**src/rtl/adc_serial_reader_pkg.sv**
```systemverilog
// adc_reader_pkg: state encoding and 16-bit frame layout shared by the serial ADC reader.
package adc_reader_pkg;
  typedef enum logic [2:0] {IDLE, SETUP, LOW, HIGH, HOLD} adc_state_t;
  localparam int ADC_FRAME_BITS = 16;
  localparam int ADC_LEAD_BITS  = 3;
  localparam int ADC_DATA_BITS  = 8;
  localparam int ADC_DATA_LSB   = ADC_LEAD_BITS;
endpackage

```
**src/rtl/adc_serial_reader_if.sv**
```systemverilog
// adc_serial_reader_if: three-wire serial ADC link (chip select, serial clock, data).
interface adc_serial_reader_if;
  logic adc_cs;
  logic adc_clk;
  logic adc_dat;
  modport master(output adc_cs, output adc_clk, input adc_dat);
  modport slave(input adc_cs, input adc_clk, output adc_dat);
endinterface

```
**src/rtl/adc_serial_reader_rate_tick.sv**
```systemverilog
// adc_rate_tick: sample-period counter, held at zero while disabled; fires a start when the reader is idle.
module adc_rate_tick #(
  parameter int SAMPLE_PERIOD = 375
) (
  input  logic clk,
  input  logic rst_n,
  input  logic enable,
  input  logic idle,
  output logic tick
);
  localparam int CW = $clog2(SAMPLE_PERIOD);
  logic [CW-1:0] count;
  always_ff @(posedge clk or negedge rst_n)
    if (!rst_n) count <= '0;
    else count <= (!enable || count == CW'(SAMPLE_PERIOD - 1)) ? '0 : count + 1'b1;
  assign tick = enable && count == '0 && idle;
endmodule

```
**src/rtl/adc_serial_reader.sv**
```systemverilog
// adc_serial_reader: ADC081S101-class reader, one 16-bit frame per conversion, 8-bit sample out.
// Define ADC_FRAME_CHECK_EN to reject frames whose three leading zeros are violated.
module adc_serial_reader
  import adc_reader_pkg::*;
#(
  parameter int HALF_DIV      = 3,
  parameter int SAMPLE_PERIOD = 375
) (
  input  logic                     clk,
  input  logic                     rst_n,
  input  logic                     enable,
  adc_serial_reader_if.master      bus,
  output logic [ADC_DATA_BITS-1:0] sample,
  output logic                     sample_valid,
  output logic                     frame_err,
  output logic                     busy
);
  localparam int PW = HALF_DIV > 1 ? $clog2(HALF_DIV) : 1;
  localparam int BW = $clog2(ADC_FRAME_BITS + 1);
  adc_state_t state;
  logic [PW-1:0] ph;
  logic [BW-1:0] bits;
  logic [ADC_FRAME_BITS-1:0] sr;
  logic cs, sclk, tick, ph_end, last_bit;
  adc_rate_tick #(.SAMPLE_PERIOD(SAMPLE_PERIOD)) u_rate (
    .clk(clk), .rst_n(rst_n), .enable(enable), .idle(state == IDLE), .tick(tick)
  );
  assign ph_end = ph == PW'(HALF_DIV - 1);
  assign last_bit = bits == BW'(ADC_FRAME_BITS);
  assign bus.adc_cs = cs;
  assign bus.adc_clk = sclk;
  assign busy = ~cs;
  // adc_dat is sampled unsynchronized: it was launched HALF_DIV cycles earlier on our own falling edge
  always_ff @(posedge clk or negedge rst_n)
    if (!rst_n) begin
      state <= IDLE;
      ph <= '0;
      bits <= '0;
      sr <= '0;
      cs <= 1'b1;
      sclk <= 1'b1;
      sample <= '0;
      sample_valid <= 1'b0;
      frame_err <= 1'b0;
    end else begin
      sample_valid <= 1'b0;
      frame_err <= 1'b0;
      ph <= (state == IDLE || ph_end) ? '0 : ph + 1'b1;
      case (state)
        IDLE: if (tick) begin
          state <= SETUP;
          cs <= 1'b0;
          bits <= '0;
        end
        SETUP: if (ph_end) begin
          state <= LOW;
          sclk <= 1'b0;
        end
        LOW: if (ph_end) begin
          state <= HIGH;
          sclk <= 1'b1;
          bits <= bits + 1'b1;
          sr <= ADC_FRAME_BITS'({sr, bus.adc_dat});
        end
        HIGH: if (ph_end) begin
          state <= last_bit ? HOLD : LOW;
          sclk <= last_bit;
        end
        HOLD: if (ph_end) begin
          state <= IDLE;
          cs <= 1'b1;
`ifdef ADC_FRAME_CHECK_EN
          if (|sr[ADC_FRAME_BITS-1 -: ADC_LEAD_BITS]) frame_err <= 1'b1;
          else begin
            sample <= sr[ADC_FRAME_BITS-1-ADC_DATA_LSB -: ADC_DATA_BITS];
            sample_valid <= 1'b1;
          end
`else
          sample <= sr[ADC_FRAME_BITS-1-ADC_DATA_LSB -: ADC_DATA_BITS];
          sample_valid <= 1'b1;
`endif
        end
        default: state <= IDLE;
      endcase
    end
endmodule

```
**src/flat_wrapper.sv**
```systemverilog
// flat-port wrapper written by rule: the top's interface ports become plain ports
module adc_serial_reader_flat import adc_reader_pkg::*;
#(
  parameter int HALF_DIV      = 3,
  parameter int SAMPLE_PERIOD = 375
)
  (clk, rst_n, enable, sample, sample_valid, frame_err, busy, bus_adc_cs, bus_adc_clk, bus_adc_dat);
  adc_serial_reader_if bus_i ();
  input  logic clk;
  input  logic rst_n;
  input  logic enable;
  output logic [ADC_DATA_BITS-1:0] sample;
  output logic sample_valid;
  output logic frame_err;
  output logic busy;
  output wire logic [$bits(bus_i.adc_cs)-1:0] bus_adc_cs;
  output wire logic [$bits(bus_i.adc_clk)-1:0] bus_adc_clk;
  input wire logic [$bits(bus_i.adc_dat)-1:0] bus_adc_dat;
  assign bus_adc_cs = bus_i.adc_cs;
  assign bus_adc_clk = bus_i.adc_clk;
  assign bus_i.adc_dat = bus_adc_dat;
  adc_serial_reader #(.HALF_DIV(HALF_DIV), .SAMPLE_PERIOD(SAMPLE_PERIOD)) u_core (.clk(clk), .rst_n(rst_n), .enable(enable), .bus(bus_i), .sample(sample), .sample_valid(sample_valid), .frame_err(frame_err), .busy(busy));
endmodule
```
**config.mk**
```make
export PLATFORM = asap7
export DESIGN_NAME = adc_serial_reader_flat
export DESIGN_NICKNAME = d
export VERILOG_FILES = /design/src/rtl/adc_serial_reader_pkg.sv /design/src/rtl/adc_serial_reader_if.sv /design/src/rtl/adc_serial_reader_rate_tick.sv /design/src/rtl/adc_serial_reader.sv /design/src/flat_wrapper.sv
export SDC_FILE = /design/constraint.sdc
export NUM_CORES = 1
export LEC_CHECK = 0
export BUFFER_PORTS_ARGS = -buffer_cell BUFx2_ASAP7_75t_R
export CAP_MARGIN = 15
export CORE_MARGIN = 1
export CORE_UTILIZATION = 40
export CORNER = BC
export DETAILED_ROUTE_END_ITERATION = 8
export PLACE_DENSITY = 0.6
export SLEW_MARGIN = 20
export SYNTH_ARGS = -nofsm -noshare
export SYNTH_HDL_FRONTEND = slang
export SYNTH_SLANG_ARGS = --single-unit
```
**constraint.sdc**
```tcl
# times in ps, capacitances in fF
create_clock -name clk -period 210 [get_ports clk]
set_input_delay 63 -clock clk [delete_from_list [all_inputs] [get_ports clk]]
set_output_delay 63 -clock clk [all_outputs]
set_load 10 [all_outputs]
```
Yosys cells after proc, flatten, opt, wreduce, memory -nomap -nowiden
Index checks and enable logic that the tools add are counted.

storage, ports and cells
  bits in registers = 43
  output and inout port bits = 13
  word-level logic and storage cells = 61

cells by class
  add/subtract/negate cells = 3
  equality and inequality tests = 12
  multiplexer cells = 20
  bitwise operators = 1
  reductions and logical operators = 16

operators with widths
  cell                 count
  $mux 3               6
  $pmux 3 s5           1
  $mux 5               2
  $ne 2x1->1 const B   5
  $pmux 5 s2           1
  $add 9x1->9 const B  1
  $eq 9x9->1 const B   1
  $logic_not 9->1      1
  $mux 9               1
  $eq 3x2->1 const B   2
  $mux 1               6
  $reduce_and 3->1     2
  $add 5x1->5 const B  1
  $eq 5x5->1 const B   1
  $reduce_and 5->1     1
  $reduce_and 2->1     2
  $reduce_and 4->1     1
  $reduce_bool 2->1    2
  $eq 3x1->1 const B   1
  $eq 3x3->1 const B   1
  $logic_not 3->1      1
  $pmux 1 s3           1
  $reduce_bool 3->1    1
  $add 2x1->2 const B  1
  7 further kinds      9

Depth between registers and ports, before layout
Gate-level depths: netlist of the first run.

  depth after elaboration = 5
  gate-level depth with buffers = 6
  mapped depth without buffers = 4

Cells and area by module
A second synthesis of the first run with hierarchy kept.

unflattened totals
  cells, all modules = 204
  area, all modules = 31.901 um^2

modules (own cells, without submodules)
  module             instances  cells an instance  area an instance (um^2)  seq. area each (um^2)
  adc_serial_reader  1          162                24.786                   12.889
  adc_rate_tick      1          42                 7.115                    3.412

Worst setup path after synthesis of the first run
No wires, ideal clock.

  path type = reg2out
  start = register u_core.cs (netlist: u_core.bus.adc_cs)
  end = output bus_adc_cs
  arrival = 122.4 ps
  required time = 147.0 ps
  setup slack = 24.6 ps
  stages on the path, launching flop included = 2
  path through = DFFASRHQNx1 INVx1

RTL lines
  element                 line                     RTL
  start, declared         adc_serial_reader.sv:24  logic cs, sclk, tick, ph_end, last_bit;
  start signal, assigned  adc_serial_reader.sv:40  cs <= 1'b1;
  start signal, assigned  adc_serial_reader.sv:52  cs <= 1'b0;
  start signal, assigned  adc_serial_reader.sv:71  cs <= 1'b1;
  end, declared           flat_wrapper.sv:16       output wire logic [$bits(bus_i.adc_cs)-1:0] bus_adc_cs;

No word-level cell between the ends.

Worst setup path after layout of the first run
  start = register u_core.cs (netlist: u_core.bus.adc_cs)
  end = output bus_adc_cs

No word-level cell between the ends.

==> impl_metrics.yaml, run 1 <==
worst_setup_path:
  cp-end-kind: "output port"
  crit_path_start_kind: "flip-flop"
  worstPathBufferInverterCount: 2
  worstPathMaxFanout: 3
  timing.rr.start: "u_core.state[2]$_DFFE_PN0P_"
  cp_slowest_cell: "DFFASRHQNx1"
  cp_cell_sequence: "INVx1, BUFx2"
  cpPeakStageDelay_ps: 55
  startpoint: "u_core.bus.adc_cs$_DFFE_PN1P_"
  worstPathRequired_ps: 147
  crit_type: "flip-flop to output port"
  cp_top_family: "flip-flops"
  crit_arrival_ps: 132
sta:
  slew_headroom_pct: 75.5
  hold_viol: 0
  tightest_slew_ps: 78.5
  whs_ps: 25.2
  grt_setup_unrepaired: "no"
  finalCritPeriodShare_pct: 93.0
  layout_min_cycle_time_ps: 195
  setup_ws_ps: 14.8
  drv_slew: 0
  fin_worst_skew_ps: 3.88
  max_freq_ghz: 5.12
  setup_tns_ps: 0
  setup_viol: 0
synth:
  synth_area_leader_cell: "DFFASRHQNx1"
  yosysUniqueCellTypes: 34
  synth_cells: 195
  synth_top_cell_area_share_pct: 53.0
  synth_warnings: 1
  synth_area_leaders: "DFFASRHQNx1 53%, AND2x2 8.0%, AOI21x1 8.0%, AND3x1 3.7%, INVx1 3.1%"
  syn_area_per_cell_um2: 0.158
  synth_area_um2: 30.8
  ys_seq_area_share_pct: 53.0
  ys_seq_elements: 43
clocking:
  ctsResizeCount: 0
  tritoncts: "built"
  clkTransAtPathRegs_ps: 33
  cts_root_buf: "BUFx2"
  insertion_delay_ps: 41
  htreeDepth: 2
  hold_buffers: 0
  clockBufferDepth: 2
  cts_setup_buffers: 0
  cts_buffers: 5
  cts.sinks: 43
drt:
  route.detailed.drc: 0
  final_antenna_net_count: 0
  vias: 1862
  viasPerCell: 5.78
  drt_iter0_drc: 16
  dr.pass1.iters: 2
  wl_per_cell_um: 1.44
  drt-total-wl_um: 463
placement:
  post-place-ws_ps: 26.6
  hpwl_um: 331
  placed_cells: 314
  gp_congestion: 0.524
  io_buffers: 15
  dpl-instance-area_um2: 35.4
global_route:
  grt_pass1_wl_um: 774
  grtUsageTotal_pct: 5.19
  grt_remaining_overflow: 0
  grt_pass1_vias: 1686
  grt_max_degree: 23
floorplan:
  pin_count: 17
  die_y_um: 10.8
  core_area_um2: 75.1
  die-area_um2: 116
  die_w_um: 10.8
  rows: 32
  initial_core_util_pct: 41.0
hold_path:
  hp-class: "input port to async pin"
pwr:
  clockPowerShare_pct: 17.6
  total_power_mw: 1.03
  leakage_nw: 16.2
  power_density_nw_per_um2: 28400
  p_sw_share_pct: 39.9
  pwr-share-seq_pct: 47.4
  p_int_uw: 617
  switchingPower_uw: 409
  p_comb_share_pct: 35.1
  vdd_drop_max_mv: 4.82
final_layout:
  fin_cells: 322
  final_cell_mix: "43 x DFFASRHQNx1, 43 x TIEHIx1, 28 x AND2x2"
  fin_util_pct: 48.2
  diodes: 0
  fin_nets: 261
  synthToLayoutAreaGrowth_pct: 17.6
  drive_gt1_share_pct: 30.2
  stdcell_area_um2: 36.2
run_status:
  outcome: "finished, final reports clean"
flow_run:
  cap_violations: 0
[power groups by stage]
stage	Combinational [mW]	Clock [mW]	Sequential (mW)
2_1_floorplan	0.323	0	0.482
3_3_place_gp	0.358	0	0.495
3_5_place_dp	0.361	0	0.495
4_1_cts	0.362	0.185	0.487
5_1_grt	0.376	0.192	0.494
6_report	0.360	0.180	0.486
[cell families (layout without fill, tap and decap cells)]
family | Yosys count | in the layout | synth area share [%]
XOR/XNOR | 3 | 3 | 1.56
AND/OR/NAND/NOR | 78 | 78 | 24.9
buffers and inverters | 31 | 52 | 5.78
flip-flops | 43 | 43 | 53.0
AO/OA/AOI/OAI | 38 | 38 | 14.5
other | 2 | 44 | 0.284
[worst register-to-register path: stages (launching register included)]
cell and delay (ps):
DFFASRHQNx1 68, INVx1 22, OR5x1 39, BUFx3 29
AOI21x1 15
[flip-flops by register name, indices dropped and copies added (netlist names)]
signal / flops
u_core.sample: 8
u_core.u_rate.count: 9
u_core.sample_valid: 1
u_core.bus.adc_clk: 1
u_core.sr: 13
u_core.bits: 5
u_core.state: 3
u_core.ph: 2
u_core.bus.adc_cs: 1
[routing by layer]
metal / wire, um / GRT usage (%) / share of wire (%) / vias to the layer above
M1: - / - / - / 726
M4: 25 / 1.79 / 5.4 / 11
M3: 220 / 9.79 / 48 / 60
M7: 0 / 0 / 0 / -
M5: 12 / 1.71 / 2.6 / 0
M2: 205 / 12.3 / 44 / 1065
M6: 0 / 0 / 0 / 0
[cells in the mapped netlist, drive strengths merged]
| master | instances |
|---|---|
| INV | 23 |
| OR2 | 3 |
| NAND2 | 10 |
| AO32 | 1 |
| AO21 | 3 |
| AND4 | 3 |
| DFFASRHQN | 43 |
| XOR2 | 3 |
| OA211 | 2 |
| TIEHI | 1 |
| OA22 | 1 |
| OA21 | 4 |
| OR5 | 2 |
| BUF | 8 |
| NOR3 | 3 |
| AND3 | 14 |
| OAI21 | 4 |
| OR3 | 8 |
| AND2 | 28 |
| AOI21 | 21 |
| AOI211 | 2 |
| NOR2 | 2 |
| AND5 | 3 |
| TIELO | 1 |
| OR4 | 2 |
[final timing paths]
check | cells past startpoint | slack (ps) | endpoint
max in group asynchronous | 2 | 132 | u_core.state[1]$_DFFE_PN0P_
min in group clk | 2 | 32 | u_core.sr[0]$_DFFE_PN0P_
min | 1 | 25 | u_core.sample[3]$_DFFE_PN0P_
max reg2reg | 4 | 25 | u_core.sr[5]$_DFFE_PN0P_
min reg2reg | 1 | 40 | u_core.sr[2]$_DFFE_PN0P_
max | 2 | 15 | bus_adc_cs
[final cells by class]
cell class                 instances  area (um^2)
clock buffer                       6        0.598
timing repair buffer              21         1.68
sequential                        43         16.3
multi-input combinational        119         12.6
tie                               44         1.92
clock inverter                     2        0.175
inverter                          23         1.04
fill                             400         38.9
tap                               64         1.87
Power figures use the tool's default switching activity.
==> run 2, diff against run 1 <==
==> constraint.sdc (replaced) <==
# times in ps, capacitances in fF
create_clock -name clk -period 200 [get_ports clk]
set_input_delay 60 -clock clk [delete_from_list [all_inputs] [get_ports clk]]
set_output_delay 60 -clock clk [all_outputs]
set_load 10 [all_outputs]
==> impl_metrics.yaml, run 2 (synthesis results as in run 1) <==
global_route:
  grt_remaining_overflow: 0
  grtUsageTotal_pct: 5.62
  gr-max-usage-layer: "M2"
  grt_pass1_wl_um: 825
  grt_pass1_vias: 1788
  use_m2_pct: 13.4
  grt_util_m4_pct: 1.94
  grt_max_degree: 23
  grt_util_m3_pct: 10.6
worst_setup_path:
  r2r_cells: 4
  timing.rr.start: "u_core.state[1]$_DFFE_PN0P_"
  startpoint: "u_core.bus.adc_cs$_DFFE_PN1P_"
  cp-end-kind: "output port"
  crit_type: "flip-flop to output port"
  worstPathRequired_ps: 140
  crit_path_start_kind: "flip-flop"
  crit_arrival_ps: 132
  worstPathMaxFanout: 3
drt:
  m4WireLength_um: 32
  routedLengthm2_um: 195
  dr.pass1.iters: 3
  wl_m3_um: 228
  viasPerCell: 5.69
  final_antenna_net_count: 0
  drt_iter0_drc: 35
  wl_per_cell_um: 1.44
  route.detailed.drc: 0
  drt-total-wl_um: 467
  vias: 1848
final_layout:
  multiInputGateArea_um2: 12.6
  synthToLayoutAreaGrowth_pct: 18.4
  fin_util_pct: 48.5
  drive_gt1_share_pct: 31.0
  stdcell_area_um2: 36.4
  fill_cells: 423
  diodes: 0
  largest-register: "u_core.sr"
  fin_nets: 264
  largestRegisters: "u_core.sr: 13 flops, u_core.u_rate.count: 9 flops, u_core.sample: 8 flops"
  regArea_um2: 16.3
  fin_cells: 325
  largest_reg_flops: 13
  final_cell_mix: "43 x DFFASRHQNx1, 43 x TIEHIx1, 28 x AND2x2"
placement:
  placed_cells: 317
  io_buffers: 15
  hpwl_um: 342
  post-place-ws_ps: 19.0
  gp_congestion: 0.528
  dpl-instance-area_um2: 35.7
pwr:
  total_power_mw: 1.08
  power_density_nw_per_um2: 29600
  clockPowerShare_pct: 17.5
  vdd_drop_max_mv: 6.71
  p_sw_share_pct: 39.8
  p_comb_share_pct: 35.3
  p_int_uw: 650
  switchingPower_uw: 430
  leakage_nw: 16.6
  pwr-share-seq_pct: 47.2
clocking:
  tritoncts: "built"
  htreeDepth: 2
  cts_setup_buffers: 0
  hold_buffers: 0
  cts_root_buf: "BUFx2"
  cts_buffers: 5
  clockBufferDepth: 2
  ctsResizeCount: 0
  cts.sinks: 43
  insertion_delay_ps: 41
  clkTransAtPathRegs_ps: 30
floorplan:
  die_y_um: 10.8
  die-area_um2: 116
  rows: 32
  pin_count: 17
  core_area_um2: 75.1
  initial_core_util_pct: 41.0
  die_w_um: 10.8
sta:
  whs_ps: 22.7
  setup_viol: 0
  setup_tns_ps: 0
  slew_headroom_pct: 75.3
  tightest_slew_ps: 79.1
  fin_worst_skew_ps: 4.05
  layout_min_cycle_time_ps: 192
  setup_ws_ps: 8.48
  drv_slew: 0
  grt_setup_unrepaired: "no"
  finalCritPeriodShare_pct: 95.8
  hold_viol: 0
  max_freq_ghz: 5.22
flow_run:
  cap_violations: 0
run_status:
  outcome: "finished, final reports clean"
hold_path:
  hp-class: "input port to async pin"
## run 2: changes by cell type in the layout (fill, tap and decap cells not counted), sizes merged
cell  before  now
BUF       27   30
## run 2: layout make-up
class / count / area share, %
clock inverter: 2 / 0.480
multi-input combinational: 119 / 34.6
tap: 64 / 5.12
tie: 44 / 5.28
inverter: 23 / 2.84
timing repair buffer: 24 / 5.32
clock buffer: 6 / 1.64
sequential: 43 / 44.7
## run 2: critical path, cell delays in order, from the launching register on
cell and delay [ps]:
DFFASRHQNx1 54, INVx1 9, BUFx2 26
## run 2: metal layers
metal / vias to the layer above / share of wire, %
M7: - / 0
M6: 0 / 0
M5: 0 / 2.6
M4: 11 / 6.9
M3: 65 / 49
M2: 1040 / 42
M1: 732 / -
## run 2: power groups by stage
| stage | sequential [mW] | clock [mW] | combinational, mW |
|---|---|---|---|
| 2_1_floorplan | 0.507 | 0 | 0.339 |
| 3_3_place_gp | 0.519 | 0 | 0.379 |
| 3_5_place_dp | 0.519 | 0 | 0.382 |
| 4_1_cts | 0.510 | 0.194 | 0.383 |
| 5_1_grt | 0.519 | 0.202 | 0.402 |
| 6_report | 0.509 | 0.189 | 0.382 |
## run 2: path summary, 6_finish.rpt
kind | end | slack (ps)
hold reg to reg | u_core.sr[2]$_DFFE_PN0P_ | 40
min in group clk | u_core.sr[0]$_DFFE_PN0P_ | 29
max in group asynchronous | u_core.state[1]$_DFFE_PN0P_ | 120
setup / recovery | bus_adc_cs | 8
setup reg to reg | u_core.sample[4]$_DFFE_PN0P_ | 17
hold / removal | u_core.sample[1]$_DFFE_PN0P_ | 23
==> run 3, diff against run 2 <==
==> constraint.sdc (replaced) <==
# times in ps, capacitances in fF
create_clock -name clk -period 200 [get_ports clk]
set_input_delay 10 -clock clk [delete_from_list [all_inputs] [get_ports clk]]
set_output_delay 10 -clock clk [all_outputs]
set_load 10 [all_outputs]
==> impl_metrics.yaml, run 3 (synthesis results as in run 1) <==
worst_setup_path:
  worstPathMaxFanout: 6
  worstPathRequired_ps: 229
  worstPathBufferInverterCount: 0
  crit_type: "flip-flop to flip-flop"
  crit_path_start_kind: "flip-flop"
  ff2ff_setup_slack_ps: 17
  r2r_cells: 4
  cpPeakStageDelay_ps: 60
  cp_slowest_cell: "DFFASRHQNx1"
  cp-end-kind: "flip-flop"
  crit_cells: 4
  cp_cell_sequence: "OR4x2, OR3x1, XOR2x2, AND2x2"
  crit_arrival_ps: 212
  cp_top_family: "simple AND/OR/NAND/NOR gates"
final_layout:
  final_cell_mix: "43 x DFFASRHQNx1, 43 x TIEHIx1, 29 x BUFx2"
  fin_util_pct: 49.1
  fill_cells: 403
  synthToLayoutAreaGrowth_pct: 19.8
  largest_reg_flops: 13
  largestRegisters: "u_core.sr: 13 flops, u_core.u_rate.count: 9 flops, u_core.sample: 8 flops"
  largest-register: "u_core.sr"
  fin_nets: 271
  drive_gt1_share_pct: 32.8
  diodes: 0
flow_run:
  cap_violations: 0
clocking:
  insertion_delay_ps: 41
  cts.sinks: 43
  tritoncts: "built"
  ctsResizeCount: 0
  cts_buffers: 5
  cts_setup_buffers: 0
  clkTransAtPathRegs_ps: 31
  hold_buffers: 8
  clockBufferDepth: 2
  cts_root_buf: "BUFx2"
  htreeDepth: 2
hold_path:
  worstHoldPathCells: 4
  hp-class: "input port to flip-flop"
sta:
  slew_headroom_pct: 78.5
  fin_worst_skew_ps: 3.88
  setup_viol: 0
  grt_setup_unrepaired: "no"
  max_freq_ghz: 5.47
  drv_slew: 0
  finalCritPeriodShare_pct: 91.5
  hold_viol: 0
  tightest_slew_ps: 68.8
  setup_tns_ps: 0
  whs_ps: 7.15
  layout_min_cycle_time_ps: 183
drt:
  wl_per_cell_um: 1.47
  route.detailed.drc: 0
  viasPerCell: 5.82
  vias: 1931
  drt-total-wl_um: 489
  dr.pass1.iters: 3
  final_antenna_net_count: 0
  drt_iter0_drc: 41
floorplan:
  die_y_um: 10.8
  die-area_um2: 116
  die_w_um: 10.8
  rows: 32
  core_area_um2: 75.1
  initial_core_util_pct: 41.0
  pin_count: 17
global_route:
  grt_pass1_vias: 1824
  grt_max_degree: 22
  grtUsageTotal_pct: 5.81
  grt_remaining_overflow: 0
  grt_pass1_wl_um: 841
run_status:
  outcome: "finished, final reports clean"
placement:
  hpwl_um: 343
  gp_congestion: 0.533
  io_buffers: 15
pwr:
  vdd_drop_max_mv: 5.74
  leakage_nw: 16.7
  total_power_mw: 1.08
  power_density_nw_per_um2: 29400
[run 3: layout make-up]
cell class	count	area (um^2)	area share [%]
well taps	64	1.87	5.06
clock buffers	6	0.598	1.62
repair buffers	31	2.36	6.41
multi-input cells	119	12.6	34.2
flip-flops and latches	43	16.3	44.2
tie cells	44	1.92	5.22
clock inverters	2	0.175	0.475
inverters	23	1.04	2.81
[run 3: worst paths after layout]
| path | end | start |
|---|---|---|
| worst max-delay path | u_core.u_rate.count[8]$_DFF_PN0_ | u_core.u_rate.count[2]$_DFF_PN0_ |
| max in group asynchronous | u_core.sample[6]$_DFFE_PN0P_ | rst_n |
| min in group asynchronous | u_core.bits[4]$_DFFE_PN0P_ | rst_n |
| worst min register to register | u_core.sr[2]$_DFFE_PN0P_ | u_core.sr[2]$_DFFE_PN0P_ |
| worst min-delay path | u_core.u_rate.count[6]$_DFF_PN0_ | enable |
| worst max register to register | u_core.u_rate.count[8]$_DFF_PN0_ | u_core.u_rate.count[2]$_DFF_PN0_ |
[run 3: worst min-delay path, stage by stage]
cell and delay [ps]:
BUFx2 10, BUFx2 13, OA21x2 17, AND3x1 13
[run 3: routing by layer]
layer | GRT usage, % | up-vias | wire length, um
M6 | 0 | 0 | 0
M7 | 0 | - | 0
M2 | 13.2 | 1096 | 199
M3 | 11.3 | 75 | 238
M1 | - | 746 | -
M4 | 2.04 | 14 | 39
M5 | 1.94 | 0 | 12
[run 3: per-stage QoR]
step                      cells  setup WS (ps)  area (um^2)
final                       332           17.1         36.9
after global routing        332           11.8         36.9
after floorplan             237           27.4         32.6
after detailed placement    315           22.2         35.4
after global placement      315           24.1         35.4
after CTS                   331           17.6         36.8
[run 3: where the power goes]
group,switching [mW],total (mW),internal (mW)
Clock,0.115,0.191,0.0757
Combinational,0.203,0.375,0.172
Sequential,0.116,0.516,0.400
Total,0.435,1.08,0.648
